### config.mk
export PLATFORM = ihp-sg13g2
export DESIGN_NAME = signed_calc
export DESIGN_NICKNAME = d
export VERILOG_FILES = /design/src/rtl/signed_calc.sv
export SDC_FILE = /design/constraint.sdc
export NUM_CORES = 1
export LEC_CHECK = 0
export ABC_AREA = 1
export CORE_UTILIZATION = 45
export CTS_CLUSTER_DIAMETER = 200
export DETAILED_ROUTE_END_ITERATION = 16
export DONT_BUFFER_PORTS = 1
export SYNTH_ARGS = -nofsm -noshare
export SYNTH_HDL_FRONTEND = slang
export SYNTH_SLANG_ARGS = --single-unit
export TNS_END_PERCENT = 1
### constraint.sdc
create_clock -name i_clk -period 6.3 [get_ports i_clk]
set_clock_uncertainty 0.2 [all_clocks]
set_input_delay 1.26 -clock i_clk [delete_from_list [all_inputs] [get_ports i_clk]]
set_output_delay 1.26 -clock i_clk [all_outputs]
set_load 0.01 [all_outputs]
### src/rtl/signed_calc.sv
// signed_calc: two-stage registered 5x5 signed multiplier with a 9-bit
// saturating result. Stage 1 holds the operands; stage 2 holds the product.
// The product is formed from an explicit array of sign-extended partial
// products rather than the '*' operator.
//
// Handshake: valid-only streaming. o_valid is i_valid delayed by exactly two
// rising edges. There is no ready/backpressure, so a result is produced every
// cycle. The datapath also computes when i_valid is low, which keeps o_fs a
// deterministic function of the captured operands.
module signed_calc (
  input  logic       i_clk,
  input  logic       i_rst_n,
  input  logic [4:0] i_as,
  input  logic [4:0] i_bs,
  input  logic       i_valid,
  output logic [8:0] o_fs,
  output logic       o_valid,
  output logic       o_ovf
);

  // Stage 1 operand registers
  logic [4:0] a_q;
  logic [4:0] b_q;
  logic       v1_q;

  // Stage 2 result registers
  logic [8:0] fs_q;
  logic       ovf_q;
  logic       v2_q;

  // Next-state values for stage 2
  logic [9:0] a_ext;
  logic [9:0] pp [5];
  logic [9:0] prod_d;
  logic [8:0] fs_d;
  logic       ovf_d;

  // Stage 1: capture operands and their valid bit on every edge
  always_ff @(posedge i_clk or negedge i_rst_n) begin
    if (!i_rst_n) begin
      a_q  <= '0;
      b_q  <= '0;
      v1_q <= 1'b0;
    end else begin
      a_q  <= i_as;
      b_q  <= i_bs;
      v1_q <= i_valid;
    end
  end

  // Partial-product array: rows 0..3 add A<<i, row 4 carries weight -16
  // and is subtracted. 10 bits are enough to hold the full range -240..256.
  always_comb begin
    a_ext  = {{5{a_q[4]}}, a_q};
    prod_d = '0;
    for (int i = 0; i < 5; i++) begin
      pp[i] = b_q[i] ? (a_ext << i) : 10'd0;
    end
    for (int i = 0; i < 4; i++) begin
      prod_d = prod_d + pp[i];
    end
    prod_d = prod_d - pp[4];
  end

  // Saturation: +256 (only from -16 * -16) is the single value that does
  // not fit in 9 signed bits; clamp it to +255 and raise the flag.
  always_comb begin
    ovf_d = (prod_d == 10'd256);
    fs_d  = ovf_d ? 9'h0FF : prod_d[8:0];
  end

  // Stage 2: register the result, overflow flag and valid bit
  always_ff @(posedge i_clk or negedge i_rst_n) begin
    if (!i_rst_n) begin
      fs_q  <= '0;
      ovf_q <= 1'b0;
      v2_q  <= 1'b0;
    end else begin
      fs_q  <= fs_d;
      ovf_q <= ovf_d;
      v2_q  <= v1_q;
    end
  end

  assign o_fs    = fs_q;
  assign o_ovf   = ovf_q;
  assign o_valid = v2_q;

endmodule

# [Word level (Yosys, flattened, before mapping)]
# Index checks and enable logic that the tools add are counted.
[op_classes] n_mux=6 eq_ne=1 add_sub_neg=4
[op_table] operator="$mux W10" n=5
[op_table] operator="$add A10 B10 Y10" n=3
[op_table] operator="$eq A10 B9 Y1 const B" n=1
[op_table] operator="$sub A10 B10 Y10" n=1
[op_table] operator="$mux W9" n=1
[word_totals] inputBits=13 out_inout_bits=11 register_bits=22

# [Depth between registers and ports, before layout]
# Gate-level depths: netlist (run 1).
[logic_depth] word_depth=7 mapped_depth=25 ltp_nobuf=24

# [Worst setup path before layout (run 1)]
# Ideal clock, no wire load.
[synth_path] path_type="flip-flop to flip-flop" from="reg b_q[3]" to="reg fs_q[0], in the netlist o_fs[0]" required_time_ps=5980 path_slack_ps=4183 stages_incl_launch_ff=20 arrival_ps=1797 period_less_slack_ps=2117 n_path_buf=1 cell_sequence="dfrbpq_1 -> nand2_1 -> xnor2_1 -> xnor2_1 -> xnor2_1 -> xnor2_1 -> xnor2_1 -> nor2b_1 -> a21oi_1 -> o21ai_1 -> nand2_1 -> nand2_2 -> nand2_2 -> nand2_2 -> nand2_2 -> nand2_2 -> nand2_2 -> nand3_1 -> buf_4 -> nand2_2"
[synth_between] elab_chain_len=5
[synth_lines] element="start, declared" line="23" rtl="logic [4:0] b_q;"
[synth_lines] element="start signal, assigned" line="46" rtl="b_q <= i_bs;"
[synth_lines] element="$mux W10" line="57" rtl="pp[i] = b_q[i] ? (a_ext << i) : 10'd0;"
[synth_lines] element="$add A10 B10 Y10" line="60" rtl="prod_d = prod_d + pp[i];"
[synth_lines] element="$sub A10 B10 Y10" line="62" rtl="prod_d = prod_d - pp[4];"
[synth_lines] element="$eq A10 B9 Y1" line="68" rtl="ovf_d = (prod_d == 10'd256);"
[synth_lines] element="$mux W9" line="69" rtl="fs_d = ovf_d ? 9'h0FF : prod_d[8:0];"
[synth_lines] element="via fs_d[0]" line="35" rtl="logic [8:0] fs_d;"
[synth_lines] element="end signal, assigned" line="79" rtl="fs_q <= fs_d;"
[synth_lines] element="end, declared" line="27" rtl="logic [8:0] fs_q;"
# The timed path passes the listed nets, and every way through them passes these cells.

# [Worst setup path in the final report (run 1)]
[layout_path] from="reg b_q[4]" to="reg fs_q[4], in the netlist o_fs[4]"
[layout_between] elab_chain_len=4
[layout_lines] element="$mux W10 *" line="57"
[layout_lines] element="$sub A10 B10 Y10 *" line="62"
[layout_lines] element="$eq A10 B9 Y1" line="68"
[layout_lines] element="$mux W9 *" line="69"
[layout_lines] element="via fs_d[4]" line="35"
# Mark *: on every way through the listed nets, which the timed path passes. The rest lies on a longest branch.

==> metrics.txt, run 1 <==
yosys warns=1; width of the die=115.2 um; HP Class=reg2reg; Clk Tree Root Cell=buf_4; Top delay family on crit path=simple AND/OR/NAND/NOR gates; CTS H-tree lvls=2; flops & latches, synth=22; simple-gate portion of the synthesized area=0.3091; worst setup margin=3.841 ns; CP Capture Point=o_fs[4]; Metal3 wire length=1492 um; P_leak=a little over 200 nW; clk sink count=22; Area Overhead vs Synth=3.197%; CP Data Required Time=a little over 6 ns; Worst VDD drop=1625 uV; Max clock buf depth=2; Site Rows=20; Syn Area/Cell=about 14 sq um; first-pass GRT wire length=6040 um; Remaining DRCs=0; Total GRT Usage=0.04039; Critical R2R Capture=o_fs[4]; RSZ-0062 raised after global routing=no; largest net degree at the start of global routing=23; Die Ht=about 120 um; initial core utilization=0.4804; vias per inst=between 5 and 6; Syn Inst Count=205; slowest CP cell=dfrbpq_1; most numerous cell in the Yosys netlist=nand2_1; total routed wirelength=3563 um; mux cell area share after synthesis=0.01254; actual slew at the worst max-slew pin=0.2238 ns; post-synthesis xor/xnor area fraction=0.2107; R2R depth=22; crit-path cells=nand2_2 > nand2_1 > nand2_2 > nand2_1 > nand3_1 > nand2_1 > nand2_1 > nand3b_1 > nand2_1 > nand2_1 > nand2_1 > nor2_1 > a21oi_1 > o21ai_1 > nand2_1 > nand2_2 > nand2_2 > nand2_2 > xor2_1 > nand3_1 > buf_1 > nand2_2; Yosys cell types=19; vias in the first global route=1173; Detail Route Antenna Nets=0; Multi-input gate area=between 1500 and 2000 sq um; placed cell count=205; Metal2 Use GR=0.09930; Startpoint Class=register; setup violators final=0; Buf/Inv on CP=1; dpl hpwl=roughly 3000 um; initial antenna violation count=0; proportion of netlist area held by the largest area contributor=0.3724; Critical Path Start=b_q[4]; dpl cell area=~2900 sq um; Max Clk Rate=406.6 MHz; syn nets=between 200 and 250; GRT Metal3 Usage=0.06611; number of max-cap violations=0; Reg-to-Reg Start=b_q[4]; # fillers=370; Setup crit end kind=register; most common library cells after synthesis=nand2_1 (50), xnor2_1 (32), dfrbpq_1 (22), nand2_2 (19), inv_1 (16); most frequent CP cell=nand2_1; Iter 0 DRT Violations=36; Final min period=2.459 ns; most used routing layer=Metal2; clk slew on worst S/H paths=0.04 ns; max-fanout violation count=0; Levels on crit path=22; later-pin clock latency in the skew report=0.19 ns; Worst Path Arrival=2.33 ns; GRT overflow=0; area of the mapped netlist=2894 sq um; final std cells w/o fill=213; Compound-Gate Fraction of Synth Area=0.05768; CP peak stage delay=0.28 ns; Worst slew margin=0.9107; Buffers on Ports=0; dominant cells by area after synthesis=dfrbpq_1 (37%), xnor2_1 (16%), nand2_1 (13%); Crit Path Class=reg2reg; pwr dens=approximately 160 nW/um^2; n_taps=0; share of layout cells above drive strength 1=0.1221; Vias=roughly 1100; status=complete, no violations; GR Layer Usage Metal4=0; Synth Flop Type=dfrbpq_1; nets=about 230; Hold Vio Cnt, Final=0; final setup TNS=0 ns; # resized after CTS=0; n_diodes=0; largest family of logic cells by synthesized area=simple AND/OR/NAND/NOR gates; Metal2 WL=2018 um; Die Area=13270 sq um; DP Worst Slack=3.833 ns; r2r setup slk=3.84 ns; sequential fraction of the synthesis area=0.3724; Yosys top cell by area=dfrbpq_1; critical path peak fanout=8; CTS tree=done; Placeable Area=between 6000 and 7000 sq um; routability cong.=0.4796; drt first pass iters=4; design area=2987 sq um; WL per Instance=16.73 um; IO Pins=24; number of buffers created by CTS=5; Metal4 wire len=52 um; period utilisation layout=0.3903; register area=1078 sq um; Slew Limit Fails=0
## how the worst min path moves through the flow
stage	start	end	cells past startpoint
final	b_q[0]	o_fs[0]	2
after global routing	a_q[0]	o_fs[0]	2
after CTS	b_q[0]	o_fs[0]	2
after detailed placement	v1_q	o_valid	0
after global placement	v1_q	o_valid	0
after floorplan	v1_q	o_valid	0
## metrics by stage
stage                     hold slack (ns)    util  total power, W
after CTS                          0.1686  0.4958       0.0004793
after global routing               0.1975  0.4958       0.0005059
after detailed placement         -0.01367  0.4792       0.0004207
final                              0.1614  0.4958       0.0004734
after global placement           -0.01580  0.4792       0.0004180
after floorplan                  -0.01642       -       0.0004031
## where the power goes
part / internal (W) / switching [W] / total, W
Sequential: 0.000237 / 0.0000169 / 0.000254
Combinational: 0.0000757 / 0.0000863 / 0.000162
Clock: 0.0000301 / 0.0000275 / 0.0000578
Total: 0.000342 / 0.000131 / 0.000473
## cells in the final DEF, fill, tap and decap left out
cell	synthesis	layout
a21o_1	6	6
a21oi_1	5	5
and2_1	4	4
buf_1	0	1
buf_4	1	5
dfrbpq_1	22	22
dlygate4sd3_1	0	1
inv_1	16	18
inv_2	1	1
mux2_1	2	2
nand2_1	50	50
nand2_2	19	19
nand2b_1	6	6
nand3_1	14	14
nand3b_1	1	1
nor2_1	4	4
nor2b_1	6	6
o21ai_1	5	5
or2_2	1	1
xnor2_1	32	32
xor2_1	10	10
## area by class of cell
class                           count  share of cell area
Multi-Input combinational cell    165              0.5717
Inverter                           17             0.03159
Sequential cell                    22              0.3609
Clock inverter                      2            0.003645
Timing Repair Buffer                2            0.007898
Clock buffer                        5             0.02430
## worst min-delay path: cells and delay by family (launching register included)
kind             cells  cell delay [ns]
flip-flops           1             0.21
AND/OR/NAND/NOR      2             0.12
## per-layer routing
| metal | share of wire | up-vias |
|---|---|---|
| Metal1 | - | 671 |
| Metal2 | 0.57 | 459 |
| Metal5 | 0 | - |
| Metal4 | 0.015 | 0 |
| Metal3 | 0.42 | 8 |
## sequential cells by signal, summed over array words and instances (netlist names)
signal and count:
b_q 5, o_valid 1, v1_q 1, a_q 5, o_fs 9, o_ovf 1
## logic make-up after synthesis
| logic type | count (synthesis) |
|---|---|
| AND/OR/NAND/NOR | 105 |
| XOR/XNOR | 42 |
| flip-flops | 22 |
| buffers and inverters | 18 |
| AO/OA/AOI/OAI | 16 |
| multiplexers | 2 |
## timing repair
| action | in CTS | in global routing |
|---|---|---|
| setup buffers | 0 | 0 |
| endpoints found under the hold margin | 1 | 0 |
| hold buffers | 1 | 0 |
(Power assumes the default switching activity.)
==> inputs of run 2 (changes only) <==
Clock period 6.3 ns to 2.4 ns, I/O delays scaled along.
==> metrics.txt, run 2 (synthesis results as in run 1) <==
status=complete, no violations; Total GRT Usage=0.04094 (+0.0005576); CTS H-tree lvls=2 (unchanged); # fillers=348 (-5.9%); WL per Instance=17.35 um (+3.7%); n_taps=0 (unchanged); Max clock buf depth=2 (unchanged); Worst Path Arrival=2.21 ns (-0.12 ns); Remaining DRCs=0 (unchanged); RSZ-0062 raised after global routing=yes; width of the die=115.2 um (unchanged); Setup crit end kind=register; Iter 0 DRT Violations=30 (-17%); clk sink count=22 (unchanged); Metal4 wire len=97 um (+87%); HP Class=in2reg; commonest non-fill, non-tap cell in the layout=nand2_1; actual slew at the worst max-slew pin=0.2209 ns (-0.002943 ns); worst setup margin=0.05793 ns (-3.783 ns); Placeable Area=6024 sq um (unchanged); first-pass GRT wire length=6177 um (+2.3%); Die Ht=115.2 um (unchanged); share of layout cells above drive strength 1=0.1786 (+0.05651); Area Overhead vs Synth=8.150%; number of buffers created by CTS=5 (unchanged); crit-path cells=nand2_1 > xnor2_1 > xnor2_1 > xnor2_1 > xnor2_1 > xnor2_1 > nor2b_1 > a21oi_2 > o21ai_1 > nand2_1 > nand2_2 > nand2_2 > nand2_2 > nand2_2 > nand3_1 > nand3_1 > buf_8 > nand2_2; register area=1089 sq um (+1.0%); r2r setup slk=0.06 ns (-3.78 ns); P_leak=197.1 nW (-2.1%); number of max-cap violations=0 (unchanged); setup violators final=0 (unchanged); CTS tree=done; Final min period=2.342 ns (-0.1171 ns); GRT overflow=0 (unchanged); Vias=1247 (+9.6%); Hold Vio Cnt, Final=0 (unchanged); IO Pins=24 (unchanged); Startpoint Class=register; vias in the first global route=1189 (+1.4%); Multi-input gate area=1724 sq um (+0.96%); Max Clk Rate=427.0 MHz (+5.0%); Site Rows=20 (unchanged); total routed wirelength=3887 um (+9.1%); Detail Route Antenna Nets=0 (unchanged); highest-count cells in the layout ignoring fill and taps=nand2_1 (48), xnor2_1 (32), nand2_2 (21), inv_1 (16), dfrbpq_1 (16); CP peak stage delay=0.23 ns (-0.05 ns); Worst VDD drop=5963 uV (+270%); period utilisation layout=0.9759 (+0.5855); WHS=0.1157 ns (-0.04573 ns); dpl hpwl=3119 um (+2.3%); pwr dens=417.4 nW/um^2 (+160%); Clk Tree Root Cell=buf_4; largest net degree at the start of global routing=23 (unchanged); Worst slew margin=0.9119 (+0.001173); clk slew on worst S/H paths=0.04 ns (about the same); drt first pass iters=4 (unchanged); slowest CP cell=dfrbpq_2; Metal3 wire length=1582 um (+6.0%); critical path peak fanout=8 (unchanged); routability cong.=0.4883 (+1.8%); n_diodes=0 (unchanged); Metal2 WL=2208 um (+9.4%); DP Worst Slack=0.01189 ns (-3.821 ns); later-pin clock latency in the skew report=0.19 ns (about the same); max reg flops=9 (unchanged); initial core utilization=0.4804 (unchanged); Die Area=13270 sq um (unchanged); max-fanout violation count=0 (unchanged); nets=237 (+4.9%); Crit Path Class=reg2reg; Slew Limit Fails=0 (unchanged); CP Data Required Time=2.27 ns (-3.90 ns); vias per inst=5.567 (+4.2%); Buffers on Ports=0 (unchanged); initial antenna violation count=0 (unchanged); Max Used Layer=Metal4
[run 2: path summary, 6_finish.rpt]
path / endpoint / depth (start not counted) / start
hold / removal: b_q[0] / 0 / i_bs[0]
max in group asynchronous: o_fs[8] / 0 / i_rst_n
hold reg to reg: o_fs[0] / 2 / b_q[0]
min in group asynchronous: b_q[0] / 0 / i_rst_n
setup reg to reg: o_fs[6] / 18 / a_q[1]
setup / recovery: o_fs[6] / 18 / a_q[1]
[run 2: metrics by stage]
stage | instance area, sq um | TNS, ns | util | instances | power, W
floorplan | 2894 | 0 | - | 205 | 0.001058
global placement | 2901 | 0 | 0.4816 | 206 | 0.001109
detailed placement | 2901 | 0 | 0.4816 | 206 | 0.001120
CTS | 3001 | 0 | 0.4982 | 214 | 0.001275
global route | 3130 | -1.593 | 0.5196 | 224 | 0.001387
finish | 3130 | 0 | 0.5196 | 224 | 0.001306
[run 2: cell type report]
class / count / share of cell area
multi-input combinational: 165 / 0.5507
timing repair buffer: 13 / 0.04348
sequential: 22 / 0.3478
clock buffer: 5 / 0.02319
inverter: 17 / 0.03130
clock inverter: 2 / 0.003478
[run 2: critical path: cells and delay by family, from the launching register on]
family                    cells  cell delay, ns
AOI/OAI and AO/OA             2            0.24
DFF                           1            0.23
and+or+nand+nor              10            0.76
buffers and inverters         1            0.13
xor gates and xnor gates      5            0.68
[run 2: per-layer routing]
| metal | up-vias | global-route usage |
|---|---|---|
| Metal1 | 695 | - |
| Metal4 | 0 | 0 |
| Metal3 | 24 | 0.06695 |
| Metal2 | 528 | 0.1008 |
| Metal5 | - | 0 |
[run 2: where the power goes]
group          internal (W)  switching, W
sequential         0.000624     0.0000439
combinational      0.000239      0.000246
clock             0.0000791     0.0000737
total              0.000942      0.000364
[run 2: repair_timing]
action,in CTS,in global routing
hold endpoints to repair,1,0
endpoints found under the setup margin,0,9
resized for setup,0,13
hold buffers,1,0
setup buffers,0,10
==> inputs of run 3 (changes only) <==
Settings changed: ABC_AREA 1 to 0.
==> metrics.txt, run 3 <==
status=complete, no violations; Site Rows=24 (+20%); worst setup margin=0.2020 ns (+0.1441 ns); critical path peak fanout=7 (-1); Iter 0 DRT Violations=146 (+390%); Syn Inst Count=331 (+61%); slowest CP cell=dfrbpq_1; CP Data Required Time=2.26 ns (about the same); P_leak=275.5 nW (+40%); CTS H-tree lvls=2 (unchanged); routability cong.=0.4626 (-5.3%); Clk Tree Root Cell=buf_4; dominant cells by area after synthesis=dfrbpq_1 (26%), xnor2_1 (8.5%), o21ai_1 (8.2%); Startpoint Class=register; initial antenna violation count=0 (unchanged); most common library cells after synthesis=nand2_1 (42), o21ai_1 (37), xnor2_1 (24), nor2_1 (23); number of buffers created by CTS=5 (unchanged); number of max-cap violations=0 (unchanged); Vias=2318 (+86%); Synth Flop Type=dfrbpq_1; Syn Area/Cell=12.34 sq um (-13%); RSZ-0062 raised after global routing=no; DP Worst Slack=0.07077 ns (+0.05888 ns); drt first pass iters=4 (unchanged); initial core utilization=0.4763 (-0.004110); vias per inst=6.299 (+13%); sequential fraction of the synthesis area=0.2638 (-0.1086); Hold Vio Cnt, Final=0 (unchanged); share of layout cells above drive strength 1=0.08967 (-0.08890); max-fanout violation count=0 (unchanged); WHS=0.1145 ns (-0.001228 ns); highest-count cells in the layout ignoring fill and taps=nand2_1 (42), o21ai_1 (37), buf_1 (37), xnor2_1 (24), nor2_1 (23); Crit Path Class=reg2reg; IO Pins=24 (unchanged); yosys warns=1 (unchanged); Buffers on Ports=0 (unchanged); first-pass GRT wire length=12540 um (+100%); nets=381 (+61%); total routed wirelength=7545 um (+94%); Placeable Area=8578 sq um (+42%); Die Ht=130.3 um (+13%); actual slew at the worst max-slew pin=0.1917 ns (-0.02913 ns); crit-path cells=buf_4 > buf_1 > buf_1 > nand2_1 > nor2b_1 > o21ai_1 > nor2b_1 > xnor2_1 > o21ai_1 > a21oi_2 > o21ai_1 > nand4_1 > buf_2 > o21ai_1; WL per Instance=20.50 um (+18%); Setup crit end kind=register; vias in the first global route=2267 (+91%); clk slew on worst S/H paths=0.04 ns (about the same); CP peak stage delay=0.25 ns (+0.02 ns); syn nets=344 (+58%); Worst VDD drop=1654 uV (-72%); n_taps=0 (unchanged); Slew Limit Fails=0 (unchanged); Max Clk Rate=455.0 MHz (+6.6%); Max clock buf depth=2 (unchanged); CTS tree=done; clk sink count=22 (unchanged); GRT overflow=0 (unchanged); setup violators final=0 (unchanged); width of the die=130.3 um (+13%); placed cell count=355 (+72%); Yosys cell types=30 (+11); flops & latches, synth=22 (unchanged); HP Class=in2reg; commonest non-fill, non-tap cell in the layout=nand2_1; max reg flops=9 (unchanged); pwr dens=256.4 nW/um^2 (-39%); Worst slew margin=0.9235 (+0.01162); n_diodes=0 (unchanged); Remaining DRCs=0 (unchanged); most numerous cell in the Yosys netlist=nand2_1; Detail Route Antenna Nets=0 (unchanged); later-pin clock latency in the skew report=0.19 ns (about the same); Total GRT Usage=0.06191 (+0.02097); largest net degree at the start of global routing=23 (unchanged); Yosys top cell by area=dfrbpq_1; Final min period=2.198 ns (-0.1441 ns); final setup TNS=0 ns (unchanged); Die Area=16980 sq um (+28%); proportion of netlist area held by the largest area contributor=0.2638 (-0.1086); Area Overhead vs Synth=7.993%; period utilisation layout=0.9158 (-0.06003); final std cells w/o fill=368 (+64%); most frequent CP cell=o21ai_1; area of the mapped netlist=4086 sq um (+41%); Worst Path Arrival=2.06 ns (-0.15 ns); dpl hpwl=6063 um (+94%)
## run 3: kinds of logic after synthesis
logic type                count (synthesis)  share of synthesized area
xor gates and xnor gates                 33                     0.1172
AOI/OAI and AO/OA                        90                     0.2273
muxes                                     3                    0.01332
and+or+nand+nor                         147                     0.3069
buffers and inverters                    36                    0.07150
DFF                                      22                     0.2638
## run 3: worst paths after layout
path                            startpoint       to  slack (ns)  cells past startpoint
min in group asynchronous          i_rst_n     v1_q        0.19                      0
worst min register to register      b_q[0]  o_fs[0]        0.20                      2
max in group asynchronous          i_rst_n  o_fs[8]        1.79                      0
worst max register to register      b_q[2]  o_fs[0]        0.20                     14
worst max-delay path                b_q[2]  o_fs[0]        0.20                     14
worst min-delay path               i_as[4]   a_q[4]        0.11                      0
## run 3: metal layers
| layer | track usage | wire [um] | vias to the layer above |
|---|---|---|---|
| Metal1 | - | - | 1225 |
| Metal2 | 0.1573 | 4013 | 1049 |
| Metal3 | 0.09752 | 3341 | 44 |
| Metal4 | 0.0002740 | 191 | 0 |
| Metal5 | 0 | 0 | - |
## run 3: critical path, delay by kind of cell, from the launching register on
family	cells	cell delay, ns
AOI/OAI and AO/OA	5	0.51
buffers and inverters	4	0.53
xor gates and xnor gates	1	0.13
DFF	1	0.25
and+or+nand+nor	4	0.46
## run 3: metrics by stage
stage	area, sq um	total power, W	utilization
after global placement	4222	0.0009618	0.4922
after detailed placement	4222	0.0009668	0.4922
after floorplan	4086	0.0008930	-
after global routing	4413	0.001201	0.5144
final	4413	0.001131	0.5144
after CTS	4322	0.001126	0.5038
## run 3: what timing repair did
action,4_1_cts,5_1_grt
setup endpoints to repair,0,10
hold buffers,1,0
setup buffers,0,5
hold endpoints to repair,1,0
gates resized for setup,0,18
## run 3: final cells by class
| class | instances | area, sq um |
|---|---|---|
| Fill cell | 526 | 4166 |
| Multi-Input combinational cell | 273 | 2738 |
| Sequential cell | 22 | 1085 |
| Timing Repair Buffer | 53 | 431.8 |
| Inverter | 13 | 74.39 |
| Clock buffer | 5 | 72.58 |
| Clock inverter | 2 | 10.89 |
## run 3: power breakdown
group / total [W] / internal (W) / switching [W]
Sequential: 0.000605 / 0.000573 / 0.0000323
Combinational: 0.000372 / 0.000170 / 0.000202
Clock: 0.000154 / 0.0000791 / 0.0000750
Total: 0.00113 / 0.000822 / 0.000310
